--- src/rtl/ddr3_pkg.sv ---
// Shared definitions for the DDR3 command scheduler: command encodings
// ({cs,ras,cas,we}), FSM state encodings and the request address split
// {bank[26:24], row[23:10], col[9:0]}.
package ddr3_pkg;

  localparam int ADDR_W = 27;
  localparam int BANK_W = 3;
  localparam int ROW_W  = 14;
  localparam int COL_W  = 10;

  typedef enum logic [3:0] {
    CMD_REF = 4'b0001,
    CMD_PRE = 4'b0010,
    CMD_ACT = 4'b0011,
    CMD_WR  = 4'b0100,
    CMD_RD  = 4'b0101,
    CMD_NOP = 4'b0111
  } cmd_e;

  typedef enum logic [3:0] {
    ST_IDLE,
    ST_ACT,
    ST_WAIT_RCD,
    ST_CAS,
    ST_WAIT_REC,
    ST_PRE,
    ST_WAIT_RP,
    ST_REF,
    ST_WAIT_RFC
  } state_e;

  function automatic logic [BANK_W-1:0] addr_bank(input logic [ADDR_W-1:0] a);
    return a[26:24];
  endfunction

  function automatic logic [ROW_W-1:0] addr_row(input logic [ADDR_W-1:0] a);
    return a[23:10];
  endfunction

  function automatic logic [COL_W-1:0] addr_col(input logic [ADDR_W-1:0] a);
    return a[9:0];
  endfunction

  function automatic int max2(input int a, input int b);
    return (a > b) ? a : b;
  endfunction

endpackage

--- src/rtl/ddr3_refresh_timer.sv ---
// Refresh interval timer. Counts 0..T_REFI-1 once init_done is high (held at
// 0 before), raises ref_pend on every wrap and clears it when the scheduler
// issues REF (ref_clr). A wrap while a refresh is still owed sets the sticky
// ref_overrun flag.
// Ports: clk, rst (async, active-high), init_done, ref_clr -> ref_pend,
//        ref_overrun.
module ddr3_refresh_timer #(
  parameter int T_REFI = 3120
) (
  input  logic clk,
  input  logic rst,
  input  logic init_done,
  input  logic ref_clr,
  output logic ref_pend,
  output logic ref_overrun
);

  localparam int TW = (T_REFI > 1) ? $clog2(T_REFI) : 1;

  logic [TW-1:0] timer;
  logic          wrap;

  assign wrap = init_done && (timer == TW'(T_REFI - 1));

  always_ff @(posedge clk or posedge rst) begin
    if (rst) begin
      timer       <= '0;
      ref_pend    <= 1'b0;
      ref_overrun <= 1'b0;
    end else begin
      if (!init_done || wrap) timer <= '0;
      else                    timer <= timer + TW'(1);

      // A wrap in the same cycle as REF re-arms the request: the refresh
      // just issued covers the previous interval, not the new one.
      if (wrap) begin
        ref_pend <= 1'b1;
        if (ref_pend && !ref_clr) ref_overrun <= 1'b1;
      end else if (ref_clr) begin
        ref_pend <= 1'b0;
      end
    end
  end

endmodule

--- src/rtl/ddr3_cmd_sched.sv ---
// DDR3 command scheduler: one closed-page access at a time
// (ACT -> RD/WR -> PRE), round-robin between read and write requesters,
// periodic refresh between accesses. All command/address outputs are
// registered and reflect the state being occupied in that cycle.
// Ports: clk, rst (async, active-high), init_done,
//        rd_req/rd_addr, wr_req/wr_addr   request side (addr = {bank,row,col})
//        rd_ack/wr_ack                    one-cycle grant at the CAS cycle
//        cmd_out {cs,ras,cas,we}, ba_out, addr_out   DRAM command bus
//        rd_data_en/wr_data_en            datapath strobe at the CAS cycle
//        busy (not IDLE), ref_overrun (sticky missed refresh)
module ddr3_cmd_sched
  import ddr3_pkg::*;
#(
  parameter int T_RCD  = 6,
  parameter int T_RP   = 6,
  parameter int T_WR   = 8,
  parameter int T_RTP  = 4,
  parameter int T_RFC  = 64,
  parameter int T_REFI = 3120
) (
  input  logic                clk,
  input  logic                rst,
  input  logic                init_done,
  input  logic                rd_req,
  input  logic                wr_req,
  input  logic [ADDR_W-1:0]   rd_addr,
  input  logic [ADDR_W-1:0]   wr_addr,
  output logic                rd_ack,
  output logic                wr_ack,
  output logic [3:0]          cmd_out,
  output logic [BANK_W-1:0]   ba_out,
  output logic [ROW_W-1:0]    addr_out,
  output logic                rd_data_en,
  output logic                wr_data_en,
  output logic                busy,
  output logic                ref_overrun
);

  localparam int MAXP = max2(max2(max2(T_RCD, T_RP), max2(T_WR, T_RTP)), T_RFC);
  localparam int CW   = $clog2(MAXP) + 1;

  state_e              state_q, state_d;
  logic [CW-1:0]       cnt_q, cnt_d;
  logic                pref_wr_q, pref_wr_d;
  logic [ADDR_W-1:0]   lat_addr_q, lat_addr_d;
  logic                lat_wr_q, lat_wr_d;
  logic                use_wr;
  logic                ref_pend;
  logic                ref_clr;

  assign ref_clr = (state_q == ST_REF);

  ddr3_refresh_timer #(.T_REFI(T_REFI)) u_refresh (
    .clk         (clk),
    .rst         (rst),
    .init_done   (init_done),
    .ref_clr     (ref_clr),
    .ref_pend    (ref_pend),
    .ref_overrun (ref_overrun)
  );

  // Write wins only if it is the sole requester or it is its turn.
  assign use_wr = wr_req && (!rd_req || pref_wr_q);

  always_ff @(posedge clk or posedge rst) begin
    if (rst) begin
      state_q   <= ST_IDLE;
      cnt_q     <= '0;
      pref_wr_q <= 1'b0;
    end else begin
      state_q   <= state_d;
      cnt_q     <= cnt_d;
      pref_wr_q <= pref_wr_d;
    end
  end

  // Latched request is only meaningful while busy, so it carries no reset.
  always_ff @(posedge clk) begin
    lat_addr_q <= lat_addr_d;
    lat_wr_q   <= lat_wr_d;
  end

  // Each wait state lasts T-1 cycles: the counter is loaded with T-2 and the
  // state exits on reaching zero; a parameter of 1 skips the wait state.
  always_comb begin
    state_d    = state_q;
    cnt_d      = cnt_q;
    pref_wr_d  = pref_wr_q;
    lat_addr_d = lat_addr_q;
    lat_wr_d   = lat_wr_q;
    case (state_q)
      ST_IDLE: begin
        if (init_done) begin
          if (ref_pend) begin
            state_d = ST_REF;
          end else if (rd_req || wr_req) begin
            state_d    = ST_ACT;
            lat_wr_d   = use_wr;
            lat_addr_d = use_wr ? wr_addr : rd_addr;
            pref_wr_d  = !use_wr;
          end
        end
      end
      ST_ACT: begin
        if (T_RCD > 1) begin
          state_d = ST_WAIT_RCD;
          cnt_d   = CW'(T_RCD - 2);
        end else begin
          state_d = ST_CAS;
        end
      end
      ST_WAIT_RCD: begin
        if (cnt_q == '0) state_d = ST_CAS;
        else             cnt_d   = cnt_q - CW'(1);
      end
      ST_CAS: begin
        if (lat_wr_q && T_WR > 1) begin
          state_d = ST_WAIT_REC;
          cnt_d   = CW'(T_WR - 2);
        end else if (!lat_wr_q && T_RTP > 1) begin
          state_d = ST_WAIT_REC;
          cnt_d   = CW'(T_RTP - 2);
        end else begin
          state_d = ST_PRE;
        end
      end
      ST_WAIT_REC: begin
        if (cnt_q == '0) state_d = ST_PRE;
        else             cnt_d   = cnt_q - CW'(1);
      end
      ST_PRE: begin
        if (T_RP > 1) begin
          state_d = ST_WAIT_RP;
          cnt_d   = CW'(T_RP - 2);
        end else begin
          state_d = ST_IDLE;
        end
      end
      ST_WAIT_RP: begin
        if (cnt_q == '0) state_d = ST_IDLE;
        else             cnt_d   = cnt_q - CW'(1);
      end
      ST_REF: begin
        if (T_RFC > 1) begin
          state_d = ST_WAIT_RFC;
          cnt_d   = CW'(T_RFC - 2);
        end else begin
          state_d = ST_IDLE;
        end
      end
      ST_WAIT_RFC: begin
        if (cnt_q == '0) state_d = ST_IDLE;
        else             cnt_d   = cnt_q - CW'(1);
      end
      default: state_d = ST_IDLE;
    endcase
  end

  // Command states last exactly one cycle, so keying on state_d issues each
  // command once. ba_out/addr_out keep their last value between commands.
  always_ff @(posedge clk or posedge rst) begin
    if (rst) begin
      cmd_out    <= CMD_NOP;
      ba_out     <= '0;
      addr_out   <= '0;
      rd_ack     <= 1'b0;
      wr_ack     <= 1'b0;
      rd_data_en <= 1'b0;
      wr_data_en <= 1'b0;
      busy       <= 1'b0;
    end else begin
      cmd_out    <= CMD_NOP;
      rd_ack     <= 1'b0;
      wr_ack     <= 1'b0;
      rd_data_en <= 1'b0;
      wr_data_en <= 1'b0;
      busy       <= (state_d != ST_IDLE);
      case (state_d)
        ST_ACT: begin
          cmd_out  <= CMD_ACT;
          ba_out   <= addr_bank(lat_addr_d);
          addr_out <= addr_row(lat_addr_d);
        end
        ST_CAS: begin
          cmd_out    <= lat_wr_q ? CMD_WR : CMD_RD;
          addr_out   <= {4'b0000, addr_col(lat_addr_q)};
          rd_ack     <= !lat_wr_q;
          wr_ack     <= lat_wr_q;
          rd_data_en <= !lat_wr_q;
          wr_data_en <= lat_wr_q;
        end
        ST_PRE: begin
          cmd_out      <= CMD_PRE;
          ba_out       <= addr_bank(lat_addr_q);
          addr_out[10] <= 1'b0;
        end
        ST_REF: cmd_out <= CMD_REF;
        default: ;
      endcase
    end
  end

endmodule

--- config.mk ---
export PLATFORM = ihp-sg13g2
export DESIGN_NAME = ddr3_cmd_sched
export DESIGN_NICKNAME = d
export VERILOG_FILES = /design/src/rtl/ddr3_pkg.sv /design/src/rtl/ddr3_refresh_timer.sv /design/src/rtl/ddr3_cmd_sched.sv
export SDC_FILE = /design/constraint.sdc
export NUM_CORES = 1
export LEC_CHECK = 0
export BUFFER_PORTS_ARGS = -buffer_cell sg13g2_buf_1
export CAP_MARGIN = 20
export CORE_MARGIN = 17
export CORE_UTILIZATION = 50
export CTS_CLUSTER_SIZE = 6
export DETAILED_ROUTE_END_ITERATION = 16
export PLACE_DENSITY = 0.76
export SYNTH_ARGS = -nofsm -noshare
export SYNTH_HDL_FRONTEND = slang
export SYNTH_SLANG_ARGS = --single-unit
--- constraint.sdc ---
create_clock -name clk -period 3.2 [get_ports clk]
set_input_delay 0.64 -clock clk [delete_from_list [all_inputs] [get_ports clk]]
set_output_delay 0.64 -clock clk [all_outputs]
set_load 0.02 [all_outputs]
Word-level counts from Yosys, hierarchy flattened:

Cells that the tools add are included.

* reductions and logical operators: 26
* $add $sub $neg: 2
* muxes and demuxes: 26
* eq/ne operators: 14
* bitwise logic cells: 1

Operators with widths (number)
* 27-bit 2-to-1 mux: 5
* 4-bit case mux with 8 select lines: 1
* 7-bit case mux with 4 select lines: 1
* 4-bit by 3-bit equality test with 1-bit output (second input constant): 6
* 4-bit 2-to-1 mux: 6
* 10-bit case mux with 2 select lines: 1
* 12-bit by 1-bit adder with 12-bit output (second input constant): 1
* 12-bit equality test (second input constant): 1
* 4-bit by 2-bit equality test with 1-bit output (second input constant): 3
* 12-bit 2-to-1 mux: 1
* 3-bit case mux with 2 select lines: 2
* 3-bit case mux with 4 select lines: 1
* 4-bit by 1-bit equality test with 1-bit output (second input constant): 2
* 2-bit nonzero test: 4
* 4-bit nonzero test: 2
* 7-bit logical NOT: 1
* 7-bit 2-to-1 mux: 1
* 7-bit by 1-bit subtractor with 7-bit output (second input constant): 1
* 2-bit OR reduction: 3
* 1-bit logical NOT: 5
* 1-bit 2-to-1 mux: 5
* 4-bit equality test (second input constant): 1
* 4-bit logical NOT: 1
* 2-bit AND reduction: 2
* other kinds (8): 12

* word-level logic and storage cells: 85
* register bits after elaboration: 78
* bits of input ports: 59
* output and inout bits: 27

Longest topological paths before layout:

Gate-level depths: netlist (run 1).

* depth in word-level cells: 9
* depth in mapped cells: 8

Cells and area by module:

A second synthesis (run 1) with hierarchy kept.

* cell total of the unflattened synthesis: 315
* area, all modules: 5832.8 µm²

By module, submodules not included
* ddr3_cmd_sched: cells an instance 251, seq. area each 2400.5 µm², instances 1, area each 4600.9 µm²
* ddr3_refresh_timer: cells an instance 64, seq. area each 685.8 µm², instances 1, area each 1232.0 µm²

Worst setup path after synthesis (run 1):

Ideal clock, no wire load.

* kind: input -> register
* start: input rd_req
* end: register addr_out[0]
* arrival time: 1.513 ns
* path buffers: 2
* library setup time: 0.122 ns
* stages on the path: 7
* slack: 1.565 ns
* path through: nand2b_1 -> and2_1 -> buf_1 -> buf_1 -> mux2_1 -> a22oi_1 -> nand2_1

* longest elaborated chain between the ends: 9
* elaborated cells on any way between the ends: 17
* classes of those cells: eq/ne: 2; mux: 10; reduce/logical: 5

RTL lines
* start: declaration: line ddr3_cmd_sched.sv:24 `input logic rd_req,`
* parallel branches: the longest is 9 deep, another holds 10-bit case mux with 2 select lines
* end signal: assignment: line ddr3_cmd_sched.sv:182 `addr_out <= addr_row(lat_addr_d);`
* end signal: assignment: line ddr3_cmd_sched.sv:186 `addr_out <= {4'b0000, addr_col(lat_addr_q)};`
* end: declaration: line ddr3_cmd_sched.sv:32 `output logic [ROW_W-1:0] addr_out,`

Parallel ways; which one is timed is not known.
A chain may end at the register's enable or synchronous reset.

Final worst setup path (run 1):

* start: input init_done
* end: register addr_out[11]

* longest elaborated chain between the ends: 4
* elaborated cells on any way between the ends: 8
* classes of those cells: eq/ne: 2; mux: 5; reduce/logical: 1

RTL lines
* start: declaration: line ddr3_cmd_sched.sv:23 `input logic init_done,`
* 4-bit 2-to-1 mux: line ddr3_cmd_sched.sv:93 `if (init_done) begin`
* 4-bit case mux with 8 select lines: line ddr3_cmd_sched.sv:91 `case (state_q)`
* 4-bit by 2-bit equality test with 1-bit output or 4-bit by 1-bit equality test with 1-bit output (tied branches): line ddr3_cmd_sched.sv:178 `case (state_d)`
* 3-bit case mux with 2 select lines or 2-bit nonzero test (tied branches)

Several ways; a longest one is shown, not always the timed one.

==> run metrics, run 1 <==
ys flop type dfrbpq_1; reg2reg end addr_out[11]; Max Cap Viol 0; worst slew pin tran 0.7055 ns; Die W 141.3 um; Avg Vias per Cell 5.721; top post-synthesis cells by area dfrbpq_1, mux2_1, nand2_1; Setup TNS Final 0 ns; Final Skew 0.003245 ns; placed standard-cell area 0.006456 mm2; final hold vios 0; Worst path slowest cell nor4_1; pin count of the biggest net entering global routing 17; Clock Tree Root buf_4; Worst R2R Path Depth 5; cell family with most CP delay simple AND/OR/NAND/NOR gates; top cell type by total area after synthesis dfrbpq_1; unrepaired setup endpoints after global routing false; WHS Endpoint u_refresh.ref_overrun; Lkg Pwr 293.2 nW; H-tree depth 4; Seq/Total Area, Yosys 53.65%; Clock transition at path regs 0.03 ns; top cells by count, synth dfrbpq_1, nand2_1, mux2_1; HP Class reg -> reg; post-synth top area share 53.65%; Total Die Area 0.01996 mm2; synth warn 1; Well Taps 0; Netlist cell types 33; routability cong. 0.5628; Hold Crit Start u_refresh.ref_overrun; most used cell, CP buf_1; Worst Path Buf+Inv 3; nets 497; CP required 3.41 ns; Finished Layout Cells 437; CP endpoint kind flip-flop; Worst Path Max Fanout 8; final WL 10,060 um; Final Cell Area 0.006853 mm2; initial antenna violation count 0; routed len/inst 23.01 um; core area 0.01088 mm2; Multi-input gate area 0.002406 mm2; max-fanout violation count 1; share of cells above drive strength 1 5.034%; total grt overflow 0; ANT nets after route 0; Pins Over Slew Limit 0; Post-CTS Hold Buffers 0; Synth Register Bits 63; dpl cells 419; worst vdd ir 3938 uV; Critical R2R Launch state_q[2]; cell with the most instances after synthesis dfrbpq_1; Tmin final 1.838 ns; Avg Cell Area, Syn 18.21 um2; WS Path Type in -> reg; DP HPWL 8287 um; drt pass-1 iters 4; First DRT Iteration DRCs 124; initial cell density of the core 52.90%; CTS resizes 0; reg-to-reg setup timing slack 1.42 ns; Setup Fix Bufs, Post-CTS 0; CP arrival 2.05 ns; Max Clk Rate 544.2 MHz; Post-Syn Instances 316; Syn Std Cell Area 0.005753 mm2; Worst path max stage delay 0.60 ns; fin crit share 57.42%; Hold Path Depth 2; DRC Markers 0; Reg area 0.003086 mm2; Longest Clk Path Bufs 2; DR vias 2,500; vias in the first global route 2,681; min setup slack post-route 1.362 ns; fill cell count 534; IO Port Bufs 84; die height 141.3 um; Final setup viols 0; cell area power density 418.7 mW/mm2; # rows 27; CP Launch Type primary input; Clock Latency Late Sink 0.33 ns; relative slew slack 71.86%; Layout area overhead 19.11%; Inserted Clock Buffers 17; Ant. Diodes 0; total track usage 7.275%; status finished with violations; CTS tree built; crit path cell chain buf_1, inv_1, nor4_1, nor2_1, buf_1, a21o_1; violated checks fanout limit; Post-Place Setup Slack 1.035 ns; CTS sink count 63; I/O Pins 86; first-pass GRT wire length 16,290 um
==> cells by family (layout without fill, tap and decap cells) <==
| family | Yosys count | in the layout | synth area share, % |
|---|---|---|---|
| DFF | 63 | 63 | 53.65 |
| buffers and inverters | 31 | 139 | 4.289 |
| muxes | 39 | 39 | 12.30 |
| xor gates and xnor gates | 12 | 12 | 3.028 |
| AOI/OAI and AO/OA | 50 | 50 | 8.760 |
| and+or+nand+nor | 119 | 119 | 17.72 |
| other | 2 | 15 | 0.2523 |
==> how the worst max path moves through the flow <==
stage	start	cells past startpoint	slack, ns	endpoint
floorplan	rst	1	1.50	addr_out[0]
global placement	init_done	6	1.07	addr_out[11]
detailed placement	init_done	6	1.03	addr_out[11]
CTS	init_done	6	1.36	addr_out[11]
global route	init_done	6	1.22	addr_out[12]
finish	init_done	6	1.36	addr_out[11]
==> worst min-delay path: stages (launching register included) <==
cell and delay [ns]:
dfrbpq_1 0.17, inv_1 0.03, o21ai_1 0.04
==> area by class of cell <==
cell class / count / share of cell area [%]
sequential: 63 / 45.04
tie: 15 / 1.589
clock buffer: 17 / 5.719
clock inverter: 1 / 0.07943
multi-input combinational: 220 / 35.11
timing repair buffer: 108 / 11.44
inverter: 13 / 1.033
==> layout by cell type (no fill, tap or decap), types with 4 or more instances in the layout <==
master	instances
a21o_1	5
a21oi_1	12
a22oi_1	12
and2_1	6
buf_1	108
buf_8	16
dfrbpq_1	63
inv_1	14
mux2_1	39
nand2_1	43
nand2b_1	6
nor2_1	30
nor2b_1	4
nor3_1	9
o21ai_1	19
tiehi	14
xnor2_1	6
xor2_1	6
==> report_power, final <==
group | switching [mW] | internal (mW)
Sequential | 0.111 | 1.45
Clock | 0.207 | 0.377
Combinational | 0.399 | 0.330
==> sequential cells by signal, summed over array words and instances, names as in the netlist <==
signal,cells
addr_out,14
lat_addr_q,13
u_refresh.timer,12
cnt_q,7
state_q,4
ba_out,3
cmd_out,3
busy,1
lat_wr_q,1
pref_wr_q,1
rd_data_en,1
u_refresh.ref_overrun,1
u_refresh.ref_pend,1
wr_data_en,1
==> metal layers <==
layer	track usage [%]	wire [um]
Metal2	18.13	5369
Metal3	11.69	4492
Metal4	0	191
Metal5	0	4
==> through the flow <==
stage | power, mW | util (%) | hold WS [ns]
after global placement | 2.275 | 59.36 | 0.2692
final | 2.870 | 63.01 | 0.2781
after detailed placement | 2.301 | 59.36 | 0.2709
after CTS | 2.888 | 63.01 | 0.2796
after floorplan | 2.105 | - | 0.2553
after global routing | 3.020 | 63.01 | 0.3029
(Power assumes the default switching activity.)
==> run 2: changes to the inputs <==
ABC_AREA = 1   (was unset)
clock period = 1.8 ns   (was 3.2 ns; I/O delays follow)
==> run 2 against run 1 <==
Effect of this change:
- the flow still finishes with violations (fanout limit)
- clock power grew 78%
- count of clock-buffer cells in the layout is the same
- total power grew 2.9%
- hold slack lost 0.080 ns
- setup slack lost 0.95 ns
- first-iteration DRC count grew 13%
- cell count grew 7.8%
- die area shrank 3.6%
- global-route usage grew 0.64 points
- critical endpoint is now addr_out[2]
==> run metrics, run 2 <==
Avg Cell Area, Syn 15.72 um2; min setup slack post-route 0.4140 ns; Inserted Clock Buffers 17; Post-Place Setup Slack 0.3304 ns; Worst R2R Path Depth 9; CP arrival 1.60 ns; Tmin final 1.386 ns; Final setup viols 0; Clock Latency Late Sink 0.33 ns; Seq/Total Area, Yosys 56.28%; Worst Path Max Fanout 6; Critical R2R Launch cnt_q[2]; Final Cell Area 0.006608 mm2; Setup TNS Final 0 ns; fill cell count 576; cell with the most instances after synthesis dfrbpq_1; Syn Std Cell Area 0.005485 mm2; top cell type by total area after synthesis dfrbpq_1; Global Route Metal4 Usage 0%; Reg with most FFs addr_out; Synth Register Bits 63; core area 0.01063 mm2; final hold vios 0; total track usage 7.918%; Finished Layout Cells 471; ys flop type dfrbpq_1; First DRT Iteration DRCs 140; Hold Crit Start rd_addr[7]; vias in the first global route 2,693; share of cells above drive strength 1 7.856%; worst slew pin tran 0.3693 ns; Total Die Area 0.01925 mm2; top cells by count, synth dfrbpq_1, nand2_1, inv_1; status finished with violations; H-tree depth 4; Max Clk Rate 721.5 MHz; Final Core Density 62.16%; I/O Pins 86; CP required 2.01 ns; routed len/inst 22.23 um; Avg Vias per Cell 5.459; synth warn 1; CTS sink count 63; ANT nets after route 0; IO Port Bufs 84; dpl cells 453; Clock Tree Root buf_4; relative slew slack 85.27%; unrepaired setup endpoints after global routing false; Post-CTS Hold Buffers 0; CTS tree built; DR vias 2,571; CTS resizes 0; Max Cap Viol 0; total grt overflow 0; Die W 138.7 um; worst vdd ir 5300 uV; Post-Syn Instances 349; CP startpoint cnt_q[2]; grt Metal3 use 12.50%; GR peak layer Metal2; pin count of the biggest net entering global routing 17; Final Total Pwr 2.952 mW; die height 138.7 um; Pins Over Slew Limit 0; post-synth top area share 56.28%; DP HPWL 8562 um; Final Skew 0.004939 ns; most frequent cells in the layout buf_1, dfrbpq_1, nand2_1; Setup Fix Bufs, Post-CTS 0; fin crit share 77.00%; global routing usage on Metal2 20.11%; top post-synthesis cells by area dfrbpq_1, nand2_1, inv_1; nets 531; # rows 27; Longest Clk Path Bufs 2; Clock transition at path regs 0.03 ns; CP endpoint kind flip-flop; Layout area overhead 20.48%; Ant. Diodes 0; placed standard-cell area 0.006211 mm2; cell area power density 446.7 mW/mm2; initial cell density of the core 51.60%; initial antenna violation count 0; HP Class in -> reg; final WL 10,470 um; most common cell after layout, fill and taps aside buf_1; Min Hold Slack 0.1983 ns; CP Launch Type flip-flop; routability cong. 0.5832; Hold Path Depth 3; max reg flops 14; WS Path Type reg -> reg; max-fanout violation count 1; violated checks fanout limit; drt pass-1 iters 4; Lkg Pwr 280.1 nW; Netlist cell types 28; first-pass GRT wire length 16,800 um; DRC Markers 0; biggest regs addr_out (14), lat_addr_q (13), u_refresh.timer (12); Well Taps 0
## run 2: logic make-up (layout without fill, tap and decap cells)
logic type / count (synthesis) / count (layout) / share of synthesized area, %
AO/OA/AOI/OAI: 57 / 57 / 10.57
XOR/XNOR: 1 / 1 / 0.2647
buffers and inverters: 63 / 172 / 7.378
flip-flops: 63 / 63 / 56.28
multiplexers: 1 / 1 / 0.3308
other: 2 / 15 / 0.2647
AND/OR/NAND/NOR: 162 / 162 / 24.91
## run 2: layout make-up
cell class                      instances  area (um2)  share of cell area (%)
Sequential cell                        63        3086                   46.71
Multi-Input combinational cell        221        1980                   29.96
Timing Repair Buffer                  104       762.0                   11.53
Clock buffer                           17       391.9                   5.931
Inverter                               50       274.0                   4.146
Tie cell                               15       108.9                   1.647
Clock inverter                          1       5.443                 0.08237
## run 2: final timing paths
| kind | end | slack [ns] |
|---|---|---|
| max | addr_out[2] | 0.41 |
| min | lat_addr_q[7] | 0.20 |
| max reg2reg | addr_out[2] | 0.41 |
| min reg2reg | u_refresh.timer[0] | 0.28 |
| max in group asynchronous | pref_wr_q | 0.98 |
| min in group asynchronous | cnt_q[5] | 0.37 |
## run 2: critical path, cell delays in order, from the launching register on
cell and delay [ns]:
dfrbpq_1 0.20, nor3_2 0.13, nand3_1 0.18, nor2_2 0.13, nand2_2 0.09, nor2_2 0.10, buf_1 0.16, buf_1 0.16
nand2_1 0.08, nand3_1 0.05
## run 2: layer usage
layer	wire length, um	share of wire [%]
Metal3	4710	45
Metal5	0	0
Metal2	5573	53
Metal4	186	1.8
## run 2: where the power goes
group	internal [mW]	switching, mW
Sequential	1.84	0.00182
Clock	0.670	0.371
Combinational	0.0291	0.0420
==> run 3: changes to the inputs <==
clock period = 1.31 ns   (was 1.8 ns; I/O delays follow)
==> run 3 against run 2 <==
Effect of this change:
- the run still ends with fanout limit unresolved
- fmax is 13% higher
- register-to-register slack worse by 0.33 ns
- core utilization rose by 2.3 points
- clock power rose by 38%
- sequential power grew 38%
- flip-flop and latch count is the same
- first-iteration DRC count rose by 3.6%
- sequential share of layout area fell by 1.6 points
- clock skew grew 0.0015 ns
- final area is 3.6% higher
- hold slack worse by 0.096 ns
- global-route usage is 0.24 points lower
==> run metrics, run 3 (synthesis gave the netlist of run 2 again) <==
most frequent cells in the layout buf_1, dfrbpq_1, nand2_1; share of cells above drive strength 1 11.41%; total grt overflow 0; CTS tree built; Final Skew 0.006460 ns; I/O Pins 86; max reg flops 14; Total Die Area 0.01925 mm2; Die W 138.7 um; CP endpoint kind flip-flop; initial antenna violation count 0; CP required 1.51 ns; Tmin final 1.230 ns; most common cell after layout, fill and taps aside buf_1; Layout area overhead 24.84%; # rows 27; worst slew pin tran 0.3868 ns; drt pass-1 iters 4; Pins Over Slew Limit 0; DP HPWL 8489 um; Post-CTS Hold Buffers 0; First DRT Iteration DRCs 145; CP Launch Type flip-flop; Clock transition at path regs 0.03 ns; Avg Vias per Cell 5.324; Well Taps 0; Clock Tree Root buf_4; Ant. Diodes 0; Longest Clk Path Bufs 2; worst vdd ir 4238 uV; ANT nets after route 0; WS Path Type reg -> reg; status finished with violations; Setup TNS Final 0 ns; final WL 10,430 um; final hold vios 0; H-tree depth 4; CP arrival 1.43 ns; max-fanout violation count 1; DR vias 2,614; core area 0.01063 mm2; initial cell density of the core 51.60%; DRC Markers 0; biggest regs addr_out (14), lat_addr_q (13), u_refresh.timer (12); Clock Latency Late Sink 0.33 ns; relative slew slack 84.57%; Inserted Clock Buffers 17; Multi-input gate area 0.001987 mm2; nets 551; Lkg Pwr 272.2 nW; fin crit share 93.93%; die height 138.7 um; Final Total Pwr 4.054 mW; Reg area 0.003092 mm2; total track usage 7.677%; violated checks fanout limit; IO Port Bufs 84; pin count of the biggest net entering global routing 17; HP Class in -> reg; Max Cap Viol 0; Final setup viols 0; routed len/inst 21.25 um; routability cong. 0.5709; vias in the first global route 2,724; fill cell count 553; Max Clk Rate 812.7 MHz; Worst Path Max Fanout 8; cell area power density 592.0 mW/mm2; CTS sink count 63; first-pass GRT wire length 16,390 um; Reg with most FFs addr_out
==> run 3: changes by cell type in the layout (fill, tap and decap cells not counted), sizes merged <==
cell	delta
buf	+20
==> run 3: repair_timing <==
action	4_1_cts	5_1_grt
setup endpoints to repair	0	31
setup buffers	0	10
resized for setup	0	8
==> run 3: worst max-delay path, stage by stage, from the launching register on <==
cell and delay (ns):
dfrbpq_2 0.20, nor2_2 0.11, nand3_1 0.14, a21oi_2 0.10, nand2_2 0.13, nor2_2 0.10
buf_8 0.10, buf_2 0.11, a22oi_1 0.07, o21ai_1 0.05
==> run 3: stage by stage <==
stage          instance area, um2  setup slack, ns  util (%)  instances  hold WS (ns)
2_1_floorplan                5581           0.2242         -        362        0.2407
3_3_place_gp                 6347          0.07818     59.70        463        0.2511
3_5_place_dp                 6347          0.01292     59.70        463        0.2559
4_1_cts                      6744          0.04311     63.44        481       0.08804
5_1_grt                      6848         -0.01163     64.41        491       0.07589
6_report                     6848          0.07958     64.41        491        0.1020
==> run 3: layout make-up <==
cell class,count,area share (%)
clock inverters,1,0.07949
tie cells,15,1.590
clock buffers,17,5.723
repair buffers,124,14.41
inverters,50,4.028
flip-flops and latches,63,45.15
multi-input cells,221,29.01
==> run 3: path summary, 6_finish.rpt <==
kind                            slack [ns]            end       start  cells after the start
worst max-delay path                  0.08  lat_addr_q[8]  state_q[3]                      9
worst min-delay path                  0.10  lat_addr_q[5]  rd_addr[5]                      3
worst max register to register        0.08  lat_addr_q[8]  state_q[3]                      9
worst min register to register        0.26     rd_data_en    lat_wr_q                      1
max in group asynchronous             0.80    addr_out[6]         rst                      3
min in group asynchronous             0.20       cnt_q[6]         rst                      2
==> run 3: where the power goes <==
group	total, mW	internal (mW)	switching [mW]
sequential	2.53	2.53	0.00244
combinational	0.0969	0.0407	0.0562
clock	1.43	0.920	0.509
==> run 3: metal layers <==
layer	routed length [um]	GRT usage, %	up-vias
Metal5	19	0	-
Metal3	4716	12.57	52
Metal2	5432	18.90	1094
Metal4	263	0	2
Metal1	-	-	1466
